--- config.mk ---
export PLATFORM = asap7
export DESIGN_NAME = vx_issue_perf_flat
export DESIGN_NICKNAME = d
export VERILOG_FILES = /design/src/rtl/vx_issue_perf_pkg.sv /design/src/rtl/vx_issue_perf_if.sv /design/src/rtl/vx_issue_perf_popcount.sv /design/src/rtl/vx_issue_perf.sv /design/src/flat_wrapper.sv
export SDC_FILE = /design/constraint.sdc
export NUM_CORES = 2
export LEC_CHECK = 0
export ABC_CLOCK_PERIOD_IN_PS = 655
export BUFFER_PORTS_ARGS = -buffer_cell BUFx2_ASAP7_75t_R
export CORE_ASPECT_RATIO = 1.2
export CORE_MARGIN = 2
export CORE_UTILIZATION = 45
export CORNER = BC
export DETAILED_ROUTE_END_ITERATION = 10
export HOLD_SLACK_MARGIN = 12.0
export PLACE_DENSITY = 0.76
export SLEW_MARGIN = 20
export SYNTH_ARGS = -nofsm -noshare
export SYNTH_HDL_FRONTEND = slang
export SYNTH_SLANG_ARGS = --single-unit
export TNS_END_PERCENT = 20
--- constraint.sdc ---
# times in ps, capacitances in fF
create_clock -name clk -period 655 [get_ports clk]
set_input_delay 131 -clock clk [delete_from_list [all_inputs] [get_ports clk]]
set_output_delay 131 -clock clk [all_outputs]
set_load 2 [all_outputs]
--- src/rtl/vx_issue_perf_pkg.sv ---
// Constants and types shared by the issue-stage performance counters.
// The reorder distance width and limit match the issue stage's encoding.
package vx_issue_perf_pkg;

  localparam int PERF_CTR_BITS    = 44;
  localparam int REORDER_DIST_W   = 4;
  localparam int REORDER_DIST_MAX = 15;
  localparam int ALLOC_PERIOD_W   = 64;

  typedef enum logic {
    ALLOC_IDLE   = 1'b0,
    ALLOC_ACTIVE = 1'b1
  } alloc_state_e;

endpackage

--- src/rtl/vx_issue_perf_if.sv ---
// Performance counter bundle.
// The issue block drives the issue-side fields; the memory-side fields belong to another block.
interface vx_issue_perf_if
  import vx_issue_perf_pkg::*;
#(
  parameter int CTR_W = PERF_CTR_BITS
);

  logic [CTR_W-1:0]          ibf_stalls;
  logic [CTR_W-1:0]          nocu_stalls;
  logic [CTR_W-1:0]          rf_reads;
  logic [CTR_W-1:0]          rf_writes;
  logic [CTR_W-1:0]          reorders;
  logic [CTR_W-1:0]          reorder_distances [REORDER_DIST_MAX:1];
  logic [CTR_W-1:0]          cu_util;
  logic [CTR_W-1:0]          rrs_util;
  logic [ALLOC_PERIOD_W-1:0] cu_alloc_period;
  logic [ALLOC_PERIOD_W-1:0] rrs_alloc_period;

  logic [CTR_W-1:0]          ifetches;
  logic [CTR_W-1:0]          loads;
  logic [CTR_W-1:0]          stores;
  logic [CTR_W-1:0]          ifetch_latency;
  logic [CTR_W-1:0]          load_latency;

  modport issue (
    output ibf_stalls, nocu_stalls, rf_reads, rf_writes, reorders, reorder_distances,
           cu_util, rrs_util, cu_alloc_period, rrs_alloc_period
  );

  modport mem (
    output ifetches, loads, stores, ifetch_latency, load_latency
  );

  modport slave (
    input ibf_stalls, nocu_stalls, rf_reads, rf_writes, reorders, reorder_distances,
          cu_util, rrs_util, cu_alloc_period, rrs_alloc_period,
          ifetches, loads, stores, ifetch_latency, load_latency
  );

endinterface

--- src/rtl/vx_issue_perf_popcount.sv ---
// Combinational population count of a busy mask.
module vx_issue_perf_popcount #(
  parameter int N     = 4,
  parameter int CNT_W = $clog2(N + 1)
) (
  input  logic [N-1:0]     mask,
  output logic [CNT_W-1:0] count
);

  always_comb begin
    count = '0;
    for (int i = 0; i < N; i++) begin
      count = count + CNT_W'(mask[i]);
    end
  end

endmodule

--- src/rtl/vx_issue_perf.sv ---
// Issue-stage event counters: inputs registered in one stage, counters updated in the next,
// so an event is visible two cycles after it is presented. perf_clear and reset both zero everything.
module vx_issue_perf
  import vx_issue_perf_pkg::*;
#(
  parameter int NUM_CUS = 4,
  parameter int NUM_RRS = 8,
  parameter int CTR_W   = PERF_CTR_BITS
) (
  input  logic                      clk,
  input  logic                      reset,
  input  logic                      perf_clear,
  input  logic                      ibf_stall,
  input  logic                      nocu_stall,
  input  logic [1:0]                rf_read_cnt,
  input  logic                      rf_write,
  input  logic                      reorder_valid,
  input  logic [REORDER_DIST_W-1:0] reorder_dist,
  input  logic [NUM_CUS-1:0]        cu_busy,
  input  logic [NUM_RRS-1:0]        rrs_busy,
  vx_issue_perf_if.issue            perf_issue_if
);

  localparam int CU_CNT_W  = $clog2(NUM_CUS + 1);
  localparam int RRS_CNT_W = $clog2(NUM_RRS + 1);

  logic clr;
  assign clr = reset | perf_clear;

  // Stage p0: registered events; a zero reorder distance is dropped here.
  logic                      ibf_stall_p0;
  logic                      nocu_stall_p0;
  logic [1:0]                rf_read_cnt_p0;
  logic                      rf_write_p0;
  logic                      reorder_vld_p0;
  logic [REORDER_DIST_W-1:0] reorder_dist_p0;
  logic [NUM_CUS-1:0]        cu_busy_p0;
  logic [NUM_RRS-1:0]        rrs_busy_p0;

  always_ff @(posedge clk) begin
    if (clr) begin
      ibf_stall_p0    <= 1'b0;
      nocu_stall_p0   <= 1'b0;
      rf_read_cnt_p0  <= '0;
      rf_write_p0     <= 1'b0;
      reorder_vld_p0  <= 1'b0;
      reorder_dist_p0 <= '0;
      cu_busy_p0      <= '0;
      rrs_busy_p0     <= '0;
    end else begin
      ibf_stall_p0    <= ibf_stall;
      nocu_stall_p0   <= nocu_stall;
      rf_read_cnt_p0  <= rf_read_cnt;
      rf_write_p0     <= rf_write;
      reorder_vld_p0  <= reorder_valid && (reorder_dist != '0);
      reorder_dist_p0 <= reorder_dist;
      cu_busy_p0      <= cu_busy;
      rrs_busy_p0     <= rrs_busy;
    end
  end

  logic [CU_CNT_W-1:0]  cu_pop_p0;
  logic [RRS_CNT_W-1:0] rrs_pop_p0;

  vx_issue_perf_popcount #(.N(NUM_CUS), .CNT_W(CU_CNT_W)) u_cu_popcount (
    .mask  (cu_busy_p0),
    .count (cu_pop_p0)
  );

  vx_issue_perf_popcount #(.N(NUM_RRS), .CNT_W(RRS_CNT_W)) u_rrs_popcount (
    .mask  (rrs_busy_p0),
    .count (rrs_pop_p0)
  );

  alloc_state_e cu_state, cu_state_nxt;
  alloc_state_e rrs_state, rrs_state_nxt;

  always_comb begin
    cu_state_nxt  = cu_state;
    rrs_state_nxt = rrs_state;
    case (cu_state)
      ALLOC_IDLE:   if (cu_busy_p0 != '0) cu_state_nxt = ALLOC_ACTIVE;
      ALLOC_ACTIVE: if (cu_busy_p0 == '0) cu_state_nxt = ALLOC_IDLE;
      default:      cu_state_nxt = ALLOC_IDLE;
    endcase
    case (rrs_state)
      ALLOC_IDLE:   if (rrs_busy_p0 != '0) rrs_state_nxt = ALLOC_ACTIVE;
      ALLOC_ACTIVE: if (rrs_busy_p0 == '0) rrs_state_nxt = ALLOC_IDLE;
      default:      rrs_state_nxt = ALLOC_IDLE;
    endcase
  end

  // Stage p1: counters; alloc periods count every cycle whose resulting state is ACTIVE.
  logic [CTR_W-1:0]          ibf_stalls_p1;
  logic [CTR_W-1:0]          nocu_stalls_p1;
  logic [CTR_W-1:0]          rf_reads_p1;
  logic [CTR_W-1:0]          rf_writes_p1;
  logic [CTR_W-1:0]          reorders_p1;
  logic [CTR_W-1:0]          reorder_dist_ctr_p1 [REORDER_DIST_MAX:1];
  logic [CTR_W-1:0]          cu_util_p1;
  logic [CTR_W-1:0]          rrs_util_p1;
  logic [ALLOC_PERIOD_W-1:0] cu_alloc_period_p1;
  logic [ALLOC_PERIOD_W-1:0] rrs_alloc_period_p1;

  always_ff @(posedge clk) begin
    if (clr) begin
      cu_state            <= ALLOC_IDLE;
      rrs_state           <= ALLOC_IDLE;
      ibf_stalls_p1       <= '0;
      nocu_stalls_p1      <= '0;
      rf_reads_p1         <= '0;
      rf_writes_p1        <= '0;
      reorders_p1         <= '0;
      reorder_dist_ctr_p1 <= '{default: '0};
      cu_util_p1          <= '0;
      rrs_util_p1         <= '0;
      cu_alloc_period_p1  <= '0;
      rrs_alloc_period_p1 <= '0;
    end else begin
      cu_state            <= cu_state_nxt;
      rrs_state           <= rrs_state_nxt;
      ibf_stalls_p1       <= ibf_stalls_p1 + CTR_W'(ibf_stall_p0);
      nocu_stalls_p1      <= nocu_stalls_p1 + CTR_W'(nocu_stall_p0);
      rf_reads_p1         <= rf_reads_p1 + CTR_W'(rf_read_cnt_p0);
      rf_writes_p1        <= rf_writes_p1 + CTR_W'(rf_write_p0);
      cu_util_p1          <= cu_util_p1 + CTR_W'(cu_pop_p0);
      rrs_util_p1         <= rrs_util_p1 + CTR_W'(rrs_pop_p0);
      cu_alloc_period_p1  <= cu_alloc_period_p1 + ALLOC_PERIOD_W'(cu_state_nxt == ALLOC_ACTIVE);
      rrs_alloc_period_p1 <= rrs_alloc_period_p1 + ALLOC_PERIOD_W'(rrs_state_nxt == ALLOC_ACTIVE);
      if (reorder_vld_p0) begin
        reorders_p1 <= reorders_p1 + CTR_W'(1);
        reorder_dist_ctr_p1[reorder_dist_p0] <= reorder_dist_ctr_p1[reorder_dist_p0] + CTR_W'(1);
      end
    end
  end

  assign perf_issue_if.ibf_stalls        = ibf_stalls_p1;
  assign perf_issue_if.nocu_stalls       = nocu_stalls_p1;
  assign perf_issue_if.rf_reads          = rf_reads_p1;
  assign perf_issue_if.rf_writes         = rf_writes_p1;
  assign perf_issue_if.reorders          = reorders_p1;
  assign perf_issue_if.reorder_distances = reorder_dist_ctr_p1;
  assign perf_issue_if.cu_util           = cu_util_p1;
  assign perf_issue_if.rrs_util          = rrs_util_p1;
  assign perf_issue_if.cu_alloc_period   = cu_alloc_period_p1;
  assign perf_issue_if.rrs_alloc_period  = rrs_alloc_period_p1;

endmodule

--- src/flat_wrapper.sv ---
// flat-port wrapper written by rule: the top's interface ports become plain ports
module vx_issue_perf_flat import vx_issue_perf_pkg::*;
#(
  parameter int NUM_CUS = 4,
  parameter int NUM_RRS = 8,
  parameter int CTR_W   = PERF_CTR_BITS
)
  (clk, reset, perf_clear, ibf_stall, nocu_stall, rf_read_cnt, rf_write, reorder_valid, reorder_dist, cu_busy, rrs_busy, perf_issue_if_ibf_stalls, perf_issue_if_nocu_stalls, perf_issue_if_rf_reads, perf_issue_if_rf_writes, perf_issue_if_reorders, perf_issue_if_reorder_distances, perf_issue_if_cu_util, perf_issue_if_rrs_util, perf_issue_if_cu_alloc_period, perf_issue_if_rrs_alloc_period);
  vx_issue_perf_if #(.CTR_W(CTR_W)) perf_issue_if_i ();
  input  logic clk;
  input  logic reset;
  input  logic perf_clear;
  input  logic ibf_stall;
  input  logic nocu_stall;
  input  logic [1:0] rf_read_cnt;
  input  logic rf_write;
  input  logic reorder_valid;
  input  logic [REORDER_DIST_W-1:0] reorder_dist;
  input  logic [NUM_CUS-1:0] cu_busy;
  input  logic [NUM_RRS-1:0] rrs_busy;
  output wire logic [$bits(perf_issue_if_i.ibf_stalls)-1:0] perf_issue_if_ibf_stalls;
  output wire logic [$bits(perf_issue_if_i.nocu_stalls)-1:0] perf_issue_if_nocu_stalls;
  output wire logic [$bits(perf_issue_if_i.rf_reads)-1:0] perf_issue_if_rf_reads;
  output wire logic [$bits(perf_issue_if_i.rf_writes)-1:0] perf_issue_if_rf_writes;
  output wire logic [$bits(perf_issue_if_i.reorders)-1:0] perf_issue_if_reorders;
  output wire logic [$bits(perf_issue_if_i.reorder_distances)-1:0] perf_issue_if_reorder_distances;
  output wire logic [$bits(perf_issue_if_i.cu_util)-1:0] perf_issue_if_cu_util;
  output wire logic [$bits(perf_issue_if_i.rrs_util)-1:0] perf_issue_if_rrs_util;
  output wire logic [$bits(perf_issue_if_i.cu_alloc_period)-1:0] perf_issue_if_cu_alloc_period;
  output wire logic [$bits(perf_issue_if_i.rrs_alloc_period)-1:0] perf_issue_if_rrs_alloc_period;
  assign perf_issue_if_ibf_stalls = perf_issue_if_i.ibf_stalls;
  assign perf_issue_if_nocu_stalls = perf_issue_if_i.nocu_stalls;
  assign perf_issue_if_rf_reads = perf_issue_if_i.rf_reads;
  assign perf_issue_if_rf_writes = perf_issue_if_i.rf_writes;
  assign perf_issue_if_reorders = perf_issue_if_i.reorders;
  assign perf_issue_if_reorder_distances = {>>{perf_issue_if_i.reorder_distances}};
  assign perf_issue_if_cu_util = perf_issue_if_i.cu_util;
  assign perf_issue_if_rrs_util = perf_issue_if_i.rrs_util;
  assign perf_issue_if_cu_alloc_period = perf_issue_if_i.cu_alloc_period;
  assign perf_issue_if_rrs_alloc_period = perf_issue_if_i.rrs_alloc_period;
  vx_issue_perf #(.NUM_CUS(NUM_CUS), .NUM_RRS(NUM_RRS), .CTR_W(CTR_W)) u_core (.clk(clk), .reset(reset), .perf_clear(perf_clear), .ibf_stall(ibf_stall), .nocu_stall(nocu_stall), .rf_read_cnt(rf_read_cnt), .rf_write(rf_write), .reorder_valid(reorder_valid), .reorder_dist(reorder_dist), .cu_busy(cu_busy), .rrs_busy(rrs_busy), .perf_issue_if(perf_issue_if_i));
endmodule
==> impl_results.md <==
- Status: finished, final reports clean
- Syn-to-layout area delta: 11.67%
- Die width: 43.38 um
- Final period utilization: 0.8802
- Largest net degree at the start of global routing: 108
- Final worst setup slack: 78.46 ps
- VDD IR max: 3.793 mV
- CTS max path bufs: 3
- Rows: 174
- Height of the die: 51.26 um
- Crit path DAT: 641 ps
- First-pass GRT wire length: 40450 um
- Synth top area share: 0.3892
- Yosys reg bits: 1118
- DRT iter0 DRCs: 2228
- Syn Std Cell Area: 837.5 sq um
- Detailed Place HPWL: 22290 um
- Hold Startpoint: u_core.perf_issue_if.cu_alloc_period[60]
- Crit Path Category: register to register
- Port Buffer Count: 1120
- Layout net count: 7585
- Setup TNS: 0 ps
- Initial Util: 0.4535
- Antenna Cells: 0
- Worst r2r path cells: 11
- Root Driver: BUFx16f
- Number of endpoints failing setup at the final stage: 0
- DRC Markers: 0
- RePlAce Congestion: 0.6235
- Total GRT Usage: 0.1512
- R2R Setup Slk: 78 ps
- Vias/cell: 8.628
- Slew Viols, Final: 0
- Final ANT Viol Nets: 0
- Ys async rst share: 0
- Max-slew headroom: 0.1805
- CTS tree: done
- Reg2Reg Launch Point: u_core.reorder_dist_p0[1]
- # Max-Cap Violations: 0
- Dominant cell by count in the synthesized netlist: INVx1
- Crit path launch type: register
- TritonCTS Buffers: 55
- H-tree Lvls: 2
- Hold Vio Cnt, Final: 0
- Post-CTS Repair Setup Buffers: 0
- WL final: 29820 um
- Worst slew pin tran: 262.2 ps
- Post-synth top cells: INVx1 (1132), DFFHQNx1 (1118), NAND2x1 (812)
- Required time worst endpoint: 720 ps
- Register area share after synthesis: 0.3892
- Main synth FF type: DFFHQNx1
- GR M2 Demand/Resource: 0.2970
- Area leader, netlist: DFFHQNx1
- Post-Syn Instances: 6818
- M4 global-route usage: 0.09062
- Clock latency on the worst-skew pair: 86 ps
- Resize count post-CTS: 0
- Synth area leaders: DFFHQNx1 (39%), NAND2x1 (8.5%), OA211x2 (7.9%), INVx1 (5.9%), BUFx2 (4.2%)
- Syn nets: 6852
- Capturing point of the worst reg2reg path: u_core.perf_issue_if.reorder_distances[512]
- Clk_skew: 15.63 ps
- M3 Use GR: 0.3044
- Cells on Worst Hold Path: 1
- RSZ-0062 raised after global routing: no
- Hold buffers post-CTS: 0
- Vias: 69320
- Warnings, synthesis: 1
- Worst-path clk slew: 17 ps
- Pwr Density: 5590 mW/mm^2
- Synth Area per Inst: 0.1228 sq um
- Vias in the first global route: 58470
- CORE AREA: 0.001847 sq mm
- Endpoint, Worst Hold: u_core.perf_issue_if.cu_alloc_period[60]
- Post-synthesis cell type count: 45
- Wire length per cell: 3.712 um
- Share of cells above drive strength 1: 0.3751
- Crit. End Element: register
- Worst slack, placed: 112.3 ps
- CTS Sinks: 1118
- CP Max Fanout: 52
- GRT busiest layer: M3
- Die Area: 0.002224 sq mm
- Fillcell total: 9170
- DRT Pass-1 Iters: 5
- I/O pins: 1121
- Grt ovf: 0
- Static leakage: 0.6315 uW
- Min-Delay Path Class: register to register
- Max frequency: 1734 MHz
- Post-layout min period: 576.5 ps
## area by class of cell
type	count	area, sq um	area share
clock buffer	82	28.82	0.03082
clock inverter	22	3.878	0.004147
inverter	1133	49.60	0.05303
multi-input combinational	4044	423.4	0.4527
sequential	1118	326.1	0.3486
tap	436	12.71	0.01359
timing repair buffer	1199	90.78	0.09705
## flip-flops by register name, indices dropped and copies added, names as in the netlist
register and cells:
u_core.rrs_busy_p0 8, u_core.rf_read_cnt_p0 2, u_core.reorder_dist_p0 4, u_core.perf_issue_if.reorders 44
u_core.perf_issue_if.rf_writes 44, u_core.nocu_stall_p0 1, u_core.perf_issue_if.nocu_stalls 44, u_core.perf_issue_if.rf_reads 44
u_core.reorder_vld_p0 1, u_core.perf_issue_if.reorder_distances 660, u_core.ibf_stall_p0 1, u_core.perf_issue_if.ibf_stalls 44
u_core.cu_busy_p0 4, u_core.perf_issue_if.cu_util 44, u_core.rf_write_p0 1, u_core.perf_issue_if.rrs_util 44
u_core.perf_issue_if.rrs_alloc_period 64, u_core.perf_issue_if.cu_alloc_period 64
## routing by layer
layer,part of all wire,vias to the layer above,routed length (um)
M7,0,-,0
M6,0.00034,0,10
M5,0.058,18,1721
M4,0.18,1062,5444
M3,0.47,6760,13910
M2,0.29,37190,8738
M1,-,24280,-
## report_power, final
part | switching [uW] | internal (uW)
registers | 8.81 | 2570
clock network | 999 | 1350
logic | 198 | 101
total | 1210 | 4020
## cells by family (layout without fill, tap and decap cells)
group / Yosys count / in the layout / synth area share
simple gates: 2488 / 2488 / 0.2713
fa+ha+maj: 12 / 12 / 0.002663
xor+xnor: 133 / 133 / 0.02549
flops: 1118 / 1118 / 0.3892
buf+inv: 1656 / 2436 / 0.1056
compound gates: 1411 / 1411 / 0.2057
## worst max path at each step
stage,depth (start not counted),from,slack [ps],to
2_1_floorplan,13,u_core.rrs_busy_p0[1],185,u_core.perf_issue_if.rrs_util[20]
3_3_place_gp,11,u_core.reorder_dist_p0[1],110,u_core.perf_issue_if.reorder_distances[468]
3_5_place_dp,11,u_core.reorder_dist_p0[1],112,u_core.perf_issue_if.reorder_distances[468]
4_1_cts,11,u_core.reorder_dist_p0[1],110,u_core.perf_issue_if.reorder_distances[248]
5_1_grt,11,u_core.reorder_dist_p0[1],71,u_core.perf_issue_if.reorder_distances[512]
6_report,11,u_core.reorder_dist_p0[1],78,u_core.perf_issue_if.reorder_distances[512]
## cells in the final DEF, fill, tap and decap left out, drive strengths merged, types with 3 or more instances in the layout
| cell type | n |
|---|---|
| AND4 | 126 |
| AO22 | 3 |
| AO31 | 19 |
| MAJ | 3 |
| XOR2 | 10 |
| AND2 | 327 |
| AOI221 | 3 |
| BUF | 1281 |
| AND5 | 11 |
| FA | 9 |
| AO221 | 56 |
| OA211 | 569 |
| OR4 | 135 |
| AO211 | 27 |
| AOI21 | 52 |
| NOR3 | 42 |
| CKINVDC | 6 |
| NAND3 | 11 |
| OAI21 | 108 |
| OA31 | 36 |
| OA33 | 6 |
| AO32 | 97 |
| NOR2 | 59 |
| INV | 1149 |
| OR3 | 388 |
| OR5 | 51 |
| DFFHQN | 1118 |
| OA21 | 254 |
| AO21 | 116 |
| AND3 | 377 |
| OR2 | 149 |
| AOI211 | 60 |
| XNOR2 | 123 |
| NAND2 | 812 |
## metrics by stage
step	power, uW	cells	instance area [sq um]	hold WS (ps)	utilization
CTS	5218	8033	935.0	39.44	0.5063
detailed placement	2966	7929	902.3	39.18	0.4885
global route	5292	8034	935.3	41.24	0.5064
finish	5228	8034	935.3	39.13	0.5064
global placement	2964	7927	901.6	38.75	0.4882
floorplan	2930	6818	837.5	37.58	-
## critical path: stages, from the launching register on
cell and delay, ps:
DFFHQNx3 88, INVx2 17, BUFx3 55, AO211x2 47, AO22x1 23, AOI211x1 21, AND4x1 29, AND3x1 39
AND3x2 41, BUFx6f 34, AOI21x1 57, OA31x2 41
Power figures use the tool's default switching activity.
